## config.mk

```make
export PLATFORM = ihp-sg13g2
export DESIGN_NAME = serial_add_ctrl
export DESIGN_NICKNAME = d
export VERILOG_FILES = /design/src/rtl/serial_add_ctrl.sv
export SDC_FILE = /design/constraint.sdc
export NUM_CORES = 1
export LEC_CHECK = 0
export ABC_AREA = 0
export BUFFER_PORTS_ARGS = -buffer_cell sg13g2_buf_1
export CORE_MARGIN = 20
export CORE_UTILIZATION = 55
export CTS_BUF_LIST = sg13g2_buf_4 sg13g2_buf_8 sg13g2_buf_16
export CTS_CLUSTER_DIAMETER = 120
export DETAILED_ROUTE_END_ITERATION = 10
export GPL_TIMING_DRIVEN = 0
export PLACE_DENSITY = 0.82
export SLEW_MARGIN = 20
export SYNTH_ARGS = -nofsm -noshare
export SYNTH_HDL_FRONTEND = slang
export SYNTH_SLANG_ARGS = --single-unit
```

## constraint.sdc

```tcl
create_clock -name clk -period 1.95 [get_ports clk]
set_input_delay 0.39 -clock clk [delete_from_list [all_inputs] [get_ports clk]]
set_output_delay 0.39 -clock clk [all_outputs]
set_load 0.05 [all_outputs]
```

## src/rtl/serial_add_ctrl.sv

```systemverilog
// Bit-serial add controller around an external 1-bit full adder.
// Ports: clk, rst_n; in_valid/in_ready + in_a, in_b, in_cin operands;
//   fa_a, fa_b, fa_cin to adder, fa_s, fa_cout from adder;
//   out_valid/out_ready + out_sum, out_cout, out_ovf result.
// Macro SERIAL_ADD_OVF_EN: register signed overflow on out_ovf
//   (undefined: out_ovf tied 0).
module serial_add_ctrl #(
  parameter int WIDTH = 8
) (
  input  logic             clk,
  input  logic             rst_n,
  input  logic             in_valid,
  output logic             in_ready,
  input  logic [WIDTH-1:0] in_a,
  input  logic [WIDTH-1:0] in_b,
  input  logic             in_cin,
  output logic             fa_a,
  output logic             fa_b,
  output logic             fa_cin,
  input  logic             fa_s,
  input  logic             fa_cout,
  output logic             out_valid,
  input  logic             out_ready,
  output logic [WIDTH-1:0] out_sum,
  output logic             out_cout,
  output logic             out_ovf
);

  localparam int CW = $clog2(WIDTH);

  typedef enum logic [1:0] {
    IDLE,
    RUN,
    DONE
  } state_t;

  state_t state;
  state_t state_nx;

  logic [WIDTH-1:0] sh_a;
  logic [WIDTH-1:0] sh_b;
  logic [WIDTH-1:0] sum_sr;
  logic [WIDTH-1:0] sum_nx;
  logic             carry;
  logic [CW-1:0]    cnt;
  logic             run;
  logic             last;
  logic             accept;

  assign run    = (state == RUN);
  assign last   = (cnt == CW'(WIDTH - 1));
  assign accept = (state == IDLE) && in_valid;

  assign in_ready  = (state == IDLE);
  assign out_valid = (state == DONE);

  assign fa_a   = run & sh_a[0];
  assign fa_b   = run & sh_b[0];
  assign fa_cin = run & carry;

  // New sum bit enters at the MSB; after WIDTH shifts
  // bit 0 of the result sits in sum_sr[0].
  assign sum_nx = (sum_sr >> 1)
                | {fa_s, {(WIDTH-1){1'b0}}};

  always_ff @(posedge clk or negedge rst_n) begin
    if (!rst_n) state <= IDLE;
    else        state <= state_nx;
  end

  always_comb begin
    state_nx = state;
    unique case (state)
      IDLE:    if (in_valid)  state_nx = RUN;
      RUN:     if (last)      state_nx = DONE;
      DONE:    if (out_ready) state_nx = IDLE;
      default:                state_nx = IDLE;
    endcase
  end

  always_ff @(posedge clk or negedge rst_n) begin
    if (!rst_n) begin
      sh_a     <= '0;
      sh_b     <= '0;
      sum_sr   <= '0;
      carry    <= 1'b0;
      cnt      <= '0;
      out_sum  <= '0;
      out_cout <= 1'b0;
    end else if (accept) begin
      sh_a  <= in_a;
      sh_b  <= in_b;
      carry <= in_cin;
      cnt   <= '0;
    end else if (run) begin
      sh_a   <= sh_a >> 1;
      sh_b   <= sh_b >> 1;
      sum_sr <= sum_nx;
      carry  <= fa_cout;
      cnt    <= cnt + CW'(1);
      if (last) begin
        out_sum  <= sum_nx;
        out_cout <= fa_cout;
      end
    end
  end

`ifdef SERIAL_ADD_OVF_EN
  // carry still holds the carry into the MSB on the last bit
  always_ff @(posedge clk or negedge rst_n) begin
    if (!rst_n)
      out_ovf <= 1'b0;
    else if (run && last)
      out_ovf <= carry ^ fa_cout;
  end
`else
  assign out_ovf = 1'b0;
`endif

endmodule

```

# Yosys cells after proc, flatten, opt, wreduce, memory -nomap -nowiden
# Cells that the tools add are included.
# totals
regBits	39
inputBits	23
out_inout_bits	15
wordCells	38
# op_classes
add_sub_neg	1
eq_ne	6
muxes	12
n_bitwise	5
reduce_logical	6
# ops
op	n
2-to-1 mux 8 bit	4
OR 7 x 8 -> 8 bit	1
2-to-1 mux 2 bit	3
2-to-1 mux 3 bit	2
one-hot mux 2 bit (3 select lines)	1
AND reduction 3 bit	2
inequality test 2 x 1 -> 1 bit (second input constant)	2
adder 3 x 1 -> 3 bit (second input constant)	1
bitwise AND 1 bit	3
equality test 3 bit (second input constant)	1
equality test 2 x 1 -> 1 bit (second input constant)	1
equality test 2 bit (second input constant)	1
zero test 2 bit	1
2-to-1 mux 1 bit	2
inequality test 2 bit (second input constant)	1
AND reduction 2 bit	1
nonzero test 2 bit	1
logical AND 1 bit	1
NOT 1 bit	1

# Depth between registers and ports, before layout
# Gate-level depths: netlist of the first run.
# logic_depth
word_depth	4
ltp_mapped	6
ltp_nobuf	3

# Worst setup path after synthesis of the first run
# Ideal clock, no wire load.
# synth_path
kind	register -> output
start	register state[0]
end	output port fa_a
arrival_time_ns	0.791
path_slack_ns	0.769
stages_incl_launch_ff	4
n_path_buf	1
cell_sequence	dfrbpq_1 > nor2b_2 > buf_2 > and2_1
# synth_via
elab_chain_cells	2
# synth_lines
item	line	rtl
from (decl)	37	state_t state;
from (signal assigned)	68	else state <= state_nx;
equality test 2 x 1 -> 1 bit	50	assign run = (state == RUN);
bitwise AND 1 bit	57	assign fa_a = run & sh_a[0];
to (decl)	17	output logic fa_a,
# No other way between the ends.

# Final worst setup path of the first run
# layout_path
start	register state[1]
end	output port fa_a
# The elaborated chain is that of the path after synthesis.

==> results of run 1 <==
-- power breakdown --
group          internal [W]  switching (W)  total [W]
Clock              0.000172       0.000168   0.000340
Combinational      0.000454       0.000464   0.000918
Sequential          0.00154       0.000135    0.00167
Total               0.00216       0.000768    0.00293
-- layout make-up --
cell class	instances	area share (%)
multi-input combinational	81	31.4
buffer	7	2.59
sequential	38	52.1
clock inverter	2	0.305
tie	1	0.203
timing repair buffer	48	9.75
clock buffer	9	3.65
-- through the flow --
stage	instance area, sq um	instances	total power, W	hold WS, ns
after global routing	3570	186	0.00306	0.328
final	3570	186	0.00293	0.316
after floorplan	3080	127	0.00239	0.290
after global placement	3350	163	0.00257	0.302
after detailed placement	3430	175	0.00262	0.308
after CTS	3570	186	0.00296	0.320
-- flip-flops by register name (all words and copies together), names as in the netlist --
register  count
cnt           3
sh_a          8
sum_sr        7
out_sum       8
carry         1
state         2
out_cout      1
sh_b          8
-- cell usage after synthesis (all sizes together) --
library cell | count | share of area (%)
mux2 | 42 | 25
dfrbpq | 38 | 60
o21ai | 8 | 2.4
buf | 7 | 3.0
nand2 | 7 | 1.8
nand3 | 6 | 1.8
and2 | 5 | 1.5
nor2b | 4 | 1.3
a22oi | 2 | 0.70
nand2b | 2 | 0.59
nor2 | 2 | 0.59
and3 | 1 | 0.41
nand4 | 1 | 0.35
or3 | 1 | 0.41
tielo | 1 | 0.24
-- logic make-up after synthesis --
kind of cell           share of synthesized area (%)
flip-flops                                      60.4
AO/OA/AOI/OAI                                   3.06
buffers and inverters                           3.00
multiplexers                                    24.7
other                                          0.235
AND/OR/NAND/NOR                                 8.65
-- worst max-delay path: stages, from the launching register on --
cell	delay [ns]
dfrbpq_1	0.18
buf_8	0.07
buf_1	0.14
nor2b_2	0.17
buf_2	0.14
buf_1	0.18
and2_1	0.13
buf_1	0.20
-- per-layer routing --
layer   up-vias  GRT usage, %  wire length (microns)
Metal1      596             -                      -
Metal2      497          14.8                   2770
Metal3       15          8.09                   2060
Metal4        0             0                     62
Metal5        -             0                      0
-- how the worst max path moves through the flow --
stage	startpoint	to
5_1_grt	state[1]$_DFFE_PN0P_	fa_b
6_report	state[1]$_DFFE_PN0P_	fa_a
2_1_floorplan	state[0]$_DFFE_PN0P_	fa_a
3_5_place_dp	state[1]$_DFFE_PN0P_	fa_a
3_3_place_gp	rst_n	out_sum[2]$_DFFE_PN0P_
4_1_cts	state[1]$_DFFE_PN0P_	fa_a
==> qor.txt, run 1 <==
status - finished clean
reg2reg path depth - 9
Max Cap Viol - 0
CTS H-tree lvls - 3
final wirelength - 4890 microns
CP startpoint kind - flop
sequential-to-total area share from yosys stat - 60.4%
Syn Std Cell Area - 0.00308 sq mm
Worst-Skew Late Latency - 0.22 ns
Tot GR Track Use - 5.51%
layout cell share with drive strength beyond 1 - 9.68%
peak supply drop - 4.54 mV
total gr overflow - 0
Worst Hold Depth - 2
max-fanout violation count - 0
Max Slew Vio Count - 0
Final HPWL DP - 3870 microns
number of fill cells in the layout - 232
pwr dens - 820 mW/mm^2
Well Taps - 0
hold bufs inserted after CTS - 0
Crit Path Class - reg -> out
CP Capture Type - output port
most frequent cells in the layout - buf_1, mux2_1, dfrbpq_1, buf_4, o21ai_1
Net count, final - 209
R2R Path End - sh_a[7]$_DFFE_PN0P_
DR iter-0 viols - 42
worst rel slew slack - 90.3%
WP data required - 1.56 ns
Setup violations, final - 0
commonest non-fill, non-tap cell in the layout - buf_1
RSZ-0062 raised after global routing - false
CTS Buf Count - 9
WP data arrival - 1.45 ns
Worst R2R Start - state[1]$_DFFE_PN0P_
number of global-route vias before repair - 1182
worst setup skew after layout - 0.00363 ns
first drt pass iteration count - 4
crit share post-route - 94.2%
TNS Setup - 0 ns
die width - 115 microns
via/cell ratio - 5.96
Crit Path Max Fanout - 8
setup slack, reg-to-reg - 0.47 ns
PortBufs - 36
Routed WL per cell - 26.3 microns
Yosys reg bits - 38
largest net degree at the start of global routing - 9
Hold Startpoint - sh_a[1]$_DFFE_PN0P_
FP Rows - 19
final core occ - 66.9%
die height - 115 microns
Syn Area/Cell - 24.3 sq um
io pins - 38
area of the multi-input gates - 0.00112 sq mm
yosys warns - 1
Clk pin slew, worst setup/hold paths - 0.04 ns
Placer Congestion - 0.503
Antenna diodes - 0
max frequency - 545 MHz
hold path endpoint - sh_a[0]$_DFFE_PN0P_
antenna-violating nets left - 0
area delta synth->final - 15.9%
final worst path period need - 1.84 ns
fin worst setup slack - 0.114 ns
Max Buffers Root-to-Sink - 2
register area - 0.00186 sq mm
initial core utilization - 57.7%
Mapped Cells - 127
Die ar. - 0.0132 sq mm
Hold WC Path Type - reg -> reg
TritonCTS clock tree - done
Net Count, Synth - 150
P_leak - 137 nW
Post-CTS Setup Inserts - 0
vias - 1108
Clock Root Buffer - buf_4
pre-CTS setup slack - 0.347 ns
initial antenna violation count - 0
first-pass GRT wire length - 7600 microns
Resize count post-CTS - 0
core area - 0.00534 sq mm
final hold violation count - 0
Sink Count - 38
Cell variety after synth - 21
DR DRC count - 0
Slew @ Worst Pin - 0.243 ns
Power figures use the tool's default switching activity.
==> inputs of run 2 (changes only) <==
--- a/config.mk
+++ b/config.mk
@@ -7,13 +7,14 @@
 export LEC_CHECK = 0
 export ABC_AREA = 0
 export BUFFER_PORTS_ARGS = -buffer_cell sg13g2_buf_1
-export CORE_MARGIN = 20
+export CORE_MARGIN = 22
 export CORE_UTILIZATION = 55
 export CTS_BUF_LIST = sg13g2_buf_4 sg13g2_buf_8 sg13g2_buf_16
 export CTS_CLUSTER_DIAMETER = 120
 export DETAILED_ROUTE_END_ITERATION = 10
 export GPL_TIMING_DRIVEN = 0
-export PLACE_DENSITY = 0.82
+export PLACE_DENSITY = 0.9
+export REMOVE_ABC_BUFFERS = 1
 export SLEW_MARGIN = 20
 export SYNTH_ARGS = -nofsm -noshare
 export SYNTH_HDL_FRONTEND = slang
==> qor.txt, run 2 (synthesized netlist as in run 1, its figures left out) <==
status - finished clean
WP data required - 1.56 ns (about the same)
Max Cap Viol - 0 (unchanged)
most frequent cells in the layout - buf_1, mux2_1, dfrbpq_1, buf_4, o21ai_1
via/cell ratio - 6.10 (+2.4%)
Metal2 wire length - 2850 microns (+3.1%)
io pins - 38 (unchanged)
initial core utilization - 57.7% (unchanged)
core area - 0.00534 sq mm (unchanged)
worst setup skew after layout - 0.00480 ns (+0.00117 ns)
Worst-Skew Late Latency - 0.22 ns (about the same)
Well Taps - 0 (unchanged)
Power Total - 0.00291 W (-0.55%)
worst rel slew slack - 89.7% (-0.64 points)
die height - 119 microns (+3.5%)
top flop regs - out_sum (8), sh_a (8), sh_b (8)
Setup violations, final - 0 (unchanged)
Hold WC Path Type - reg -> reg
crit share post-route - 78.9% (-15 points)
initial antenna violation count - 0 (unchanged)
Die ar. - 0.0141 sq mm (+7.1%)
final hold violation count - 0 (unchanged)
total gr overflow - 0 (unchanged)
P_leak - 140 nW (+2.3%)
antenna-violating nets left - 0 (unchanged)
Final HPWL DP - 3990 microns (+3.1%)
Clk pin slew, worst setup/hold paths - 0.04 ns (about the same)
hold bufs inserted after CTS - 0 (unchanged)
final worst path period need - 1.54 ns (-0.298 ns)
DR iter-0 viols - 61 (+45%)
Crit Path Max Fanout - 8 (unchanged)
final wirelength - 5140 microns (+5.2%)
Tot GR Track Use - 5.35% (-0.16 points)
Crit Path Class - reg -> out
CTS H-tree lvls - 3 (unchanged)
Max Slew Vio Count - 0 (unchanged)
number of global-route vias before repair - 1177 (-0.42%)
die width - 119 microns (+3.5%)
max frequency - 650 MHz (+19%)
first-pass GRT wire length - 8010 microns (+5.4%)
largest net degree at the start of global routing - 9 (unchanged)
Placer Congestion - 0.493 (-1.9%)
Resize count post-CTS - 0 (unchanged)
TritonCTS clock tree - done
TNS Setup - 0 ns (unchanged)
vias - 1104 (-0.36%)
first drt pass iteration count - 4 (unchanged)
Post-CTS Setup Inserts - 0 (unchanged)
CTS Buf Count - 9 (unchanged)
CP startpoint kind - flop
Slew @ Worst Pin - 0.259 ns (+0.0161 ns)
Sink Count - 38 (unchanged)
layout cell share with drive strength beyond 1 - 6.63% (-3.0 points)
RSZ-0062 raised after global routing - false
number of fill cells in the layout - 244 (+5.2%)
Net count, final - 204 (-2.4%)
Metal4 WL - 105 microns (+69%)
max-fanout violation count - 0 (unchanged)
CP Capture Type - output port
Clock Root Buffer - buf_4
Metal3 Wirelength - 2180 microns (+6.0%)
PortBufs - 36 (unchanged)
Antenna diodes - 0 (unchanged)
pre-CTS setup slack - 0.546 ns (+0.199 ns)
peak supply drop - 3.71 mV (-18%)
WP data arrival - 1.15 ns (-0.30 ns)
commonest non-fill, non-tap cell in the layout - buf_1
Max Buffers Root-to-Sink - 2 (unchanged)
fin worst setup slack - 0.412 ns (+0.298 ns)
DR DRC count - 0 (unchanged)
area delta synth->final - 13.4%
pwr dens - 833 mW/mm^2 (+1.7%)
FP Rows - 19 (unchanged)
Routed WL per cell - 28.4 microns (+8.1%)
run 2: cell types whose count changed in the layout (fill, tap and decap cells not counted), sizes merged:
| cell | delta |
|---|---|
| buf | -5 |
run 2: metrics by stage:
step / cells / hold WS, ns / util [%] / area (sq um)
global route: 181 / 0.333 / 65.4 / 3500
floorplan: 120 / 0.290 / - / 2990
global placement: 156 / 0.306 / 60.9 / 3250
CTS: 181 / 0.321 / 65.4 / 3500
finish: 181 / 0.317 / 65.4 / 3500
detailed placement: 170 / 0.310 / 62.8 / 3350
run 2: final timing paths:
path                                              from                     end  slack [ns]  cells past startpoint
worst max-delay path              state[1]$_DFFE_PN0P_                    fa_b        0.41                      5
min in group asynchronous                        rst_n     sh_b[0]$_DFFE_PN0P_        0.50                      2
worst max register to register    state[1]$_DFFE_PN0P_  out_sum[5]$_DFFE_PN0P_        0.51                      6
max in group asynchronous                        rst_n  out_sum[1]$_DFFE_PN0P_        1.11                      3
worst min-delay path            out_sum[4]$_DFFE_PN0P_  out_sum[4]$_DFFE_PN0P_        0.32                      1
worst min register to register  out_sum[4]$_DFFE_PN0P_  out_sum[4]$_DFFE_PN0P_        0.32                      1
run 2: area by class of cell:
type | count | area [sq um] | area share (%)
clock inverters | 2 | 10.9 | 0.311
clock buffers | 9 | 131 | 3.74
repair buffers | 50 | 363 | 10.4
multi-input cells | 81 | 1120 | 32.1
flip-flops and latches | 38 | 1860 | 53.2
tie cells | 1 | 7.26 | 0.208
run 2: report_power, final:
group | total [W] | internal, W | switching [W]
clock network | 0.000338 | 0.000172 | 0.000166
registers | 0.00167 | 0.00154 | 0.000134
logic | 0.000905 | 0.000428 | 0.000477
total | 0.00291 | 0.00214 | 0.000778
run 2: metal layers:
metal	share of wire [%]	GRT usage, %
Metal2	55	14.3
Metal3	42	7.92
Metal4	2.0	0
Metal5	0	0
run 2: critical path: stages, from the launching register on:
cell and delay (ns):
dfrbpq_1 0.18, buf_1 0.15, nor2b_2 0.07, buf_1 0.19, and2_1 0.14, buf_1 0.21
==> inputs of run 3 (changes only) <==
--- a/config.mk
+++ b/config.mk
@@ -8,12 +8,12 @@
 export ABC_AREA = 0
 export BUFFER_PORTS_ARGS = -buffer_cell sg13g2_buf_1
 export CORE_MARGIN = 22
-export CORE_UTILIZATION = 55
+export CORE_UTILIZATION = 54
 export CTS_BUF_LIST = sg13g2_buf_4 sg13g2_buf_8 sg13g2_buf_16
 export CTS_CLUSTER_DIAMETER = 120
 export DETAILED_ROUTE_END_ITERATION = 10
 export GPL_TIMING_DRIVEN = 0
-export PLACE_DENSITY = 0.9
+export PLACE_DENSITY = 0.89
 export REMOVE_ABC_BUFFERS = 1
 export SLEW_MARGIN = 20
 export SYNTH_ARGS = -nofsm -noshare
==> constraint.sdc (replaced) <==
create_clock -name clk -period 1.5 [get_ports clk]
set_input_delay 0.3 -clock clk [delete_from_list [all_inputs] [get_ports clk]]
set_output_delay 0.3 -clock clk [all_outputs]
set_load 0.05 [all_outputs]
==> qor.txt, run 3 (synthesized netlist as in run 1, its figures left out) <==
Worst-Skew Late Latency - 0.22 ns (about the same)
Sink Count - 38 (unchanged)
Hold Startpoint - out_ready
first drt pass iteration count - 4 (unchanged)
worst rel slew slack - 90.3% (+0.64 points)
worst setup skew after layout - 0.00387 ns (-0.000932 ns)
antenna-violating nets left - 0 (unchanged)
final wirelength - 5160 microns (+0.29%)
status - finished clean
Max Buffers Root-to-Sink - 2 (unchanged)
Worst R2R Start - state[1]$_DFFE_PN0P_
Clock Root Buffer - buf_4
DR iter-0 viols - 39 (-36%)
Clk pin slew, worst setup/hold paths - 0.04 ns (about the same)
FP Rows - 19 (unchanged)
initial core utilization - 57.0% (-0.74 points)
Die ar. - 0.0143 sq mm (+1.2%)
max-fanout violation count - 0 (unchanged)
peak supply drop - 6.96 mV (+88%)
hold slack - 0.263 ns (-0.0535 ns)
CP Capture Type - output port
WP data required - 1.20 ns (-0.36 ns)
Well Taps - 0 (unchanged)
CTS H-tree lvls - 3 (unchanged)
Tot GR Track Use - 5.24% (-0.11 points)
largest net degree at the start of global routing - 9 (unchanged)
Net count, final - 206 (+0.98%)
top flop regs - out_sum (8), sh_a (8), sh_b (8)
hold path endpoint - state[1]$_DFFE_PN0P_
Slew @ Worst Pin - 0.243 ns (-0.0161 ns)
CTS Buf Count - 9 (unchanged)
WP data arrival - 1.09 ns (-0.06 ns)
via/cell ratio - 5.93 (-2.8%)
setup slack, reg-to-reg - 0.20 ns (-0.31 ns)
number of global-route vias before repair - 1172 (-0.42%)
Area after DPL - 0.00336 sq mm (+0.22%)
final core occ - 65.0% (-0.46 points)
final worst path period need - 1.39 ns
Placer Congestion - 0.506 (+2.7%)
layout cell share with drive strength beyond 1 - 8.20% (+1.6 points)
TritonCTS clock tree - done
Max Cap Viol - 0 (unchanged)
Worst Hold Depth - 3 (+2)
CP max stage cell - dfrbpq_1
initial antenna violation count - 0 (unchanged)
vias - 1085 (-1.7%)
Crit Path Class - reg -> out
commonest non-fill, non-tap cell in the layout - buf_1
R2R Path End - out_sum[0]$_DFFE_PN0P_
Final HPWL DP - 4070 microns (+1.8%)
P_leak - 141 nW (+0.88%)
CP startpoint kind - flop
max frequency - 718 MHz
Max Slew Vio Count - 0 (unchanged)
CP dominant cell by count - buf_1
area delta synth->final - 14.0%
total gr overflow - 0 (unchanged)
crit share post-route - 92.8%
PortBufs - 36 (unchanged)
reg2reg path depth - 6 (unchanged)
Antenna diodes - 0 (unchanged)
most frequent cells in the layout - buf_1, mux2_1, dfrbpq_1, buf_4, o21ai_1
Crit Path Max Fanout - 8 (unchanged)
Routed WL per cell - 28.2 microns (-0.80%)
Hold WC Path Type - in -> reg
DR DRC count - 0 (unchanged)
die width - 120 microns (+0.58%)
number of fill cells in the layout - 251 (+2.9%)
cell chain of the critical path - buf_1 > nor2b_2 > buf_1 > and2_1 > buf_2
CP max stage delay - 0.19 ns (-0.02 ns)
first-pass GRT wire length - 7980 microns (-0.45%)
io pins - 38 (unchanged)
die height - 120 microns (+0.58%)
RSZ-0062 raised after global routing - false
pwr dens - 1080 mW/mm^2 (+30%)
final instance area - 0.00352 sq mm (+0.57%)
Setup violations, final - 0 (unchanged)
final hold violation count - 0 (unchanged)
core area - 0.00541 sq mm (+1.3%)
==> run 3: cell type report <==
type                       count  area, sq um  area share [%]
sequential                    38         1860            52.9
clock inverter                 2         10.9           0.310
clock buffer                   9          131            3.72
timing repair buffer          52          383            10.9
multi-input combinational     81         1120            31.9
tie                            1         7.26           0.206
==> run 3: per-stage QoR <==
step                power, W  setup slack [ns]  TNS (ns)  instances
floorplan            0.00307             0.127         0        120
global placement     0.00330            -0.159     -1.43        156
finish               0.00381             0.107         0        183
CTS                  0.00383            0.0450         0        182
detailed placement   0.00338            0.0753         0        171
global route         0.00398            0.0192         0        183
==> run 3: how the worst max path moves through the flow <==
stage | cells after the start | to | from
2_1_floorplan | 3 | out_cout$_DFFE_PN0P_ | state[0]$_DFFE_PN0P_
3_3_place_gp | 3 | out_sum[7]$_DFFE_PN0P_ | state[0]$_DFFE_PN0P_
3_5_place_dp | 6 | out_sum[6]$_DFFE_PN0P_ | state[1]$_DFFE_PN0P_
4_1_cts | 5 | fa_cin | state[1]$_DFFE_PN0P_
5_1_grt | 5 | fa_cin | state[1]$_DFFE_PN0P_
6_report | 5 | fa_cin | state[1]$_DFFE_PN0P_
==> run 3: worst max-delay path: cells and delay by family (launching register included) <==
| kind | cells | cell delay [ns] |
|---|---|---|
| buf+inv | 3 | 0.48 |
| flops | 1 | 0.19 |
| simple gates | 2 | 0.22 |
==> run 3: layer usage <==
layer / up-vias / part of all wire (%) / global-route usage (%) / routed length [microns]
Metal5: - / 0 / 0 / 0
Metal2: 491 / 54 / 13.3 / 2800
Metal1: 588 / - / - / -
Metal3: 6 / 45 / 8.27 / 2330
Metal4: 0 / 0.45 / 0 / 23
==> run 3: power by group <==
part / total, W / switching [W] / internal, W
Combinational: 0.00120 / 0.000626 / 0.000570
Sequential: 0.00217 / 0.000171 / 0.00200
Clock: 0.000445 / 0.000221 / 0.000224
==> run 3: timing repair <==
item | in CTS | in global routing
setup buffers | 0 | 1
gates resized for setup | 0 | 3
setup endpoints to repair | 0 | 10
hold buffers | 0 | 0
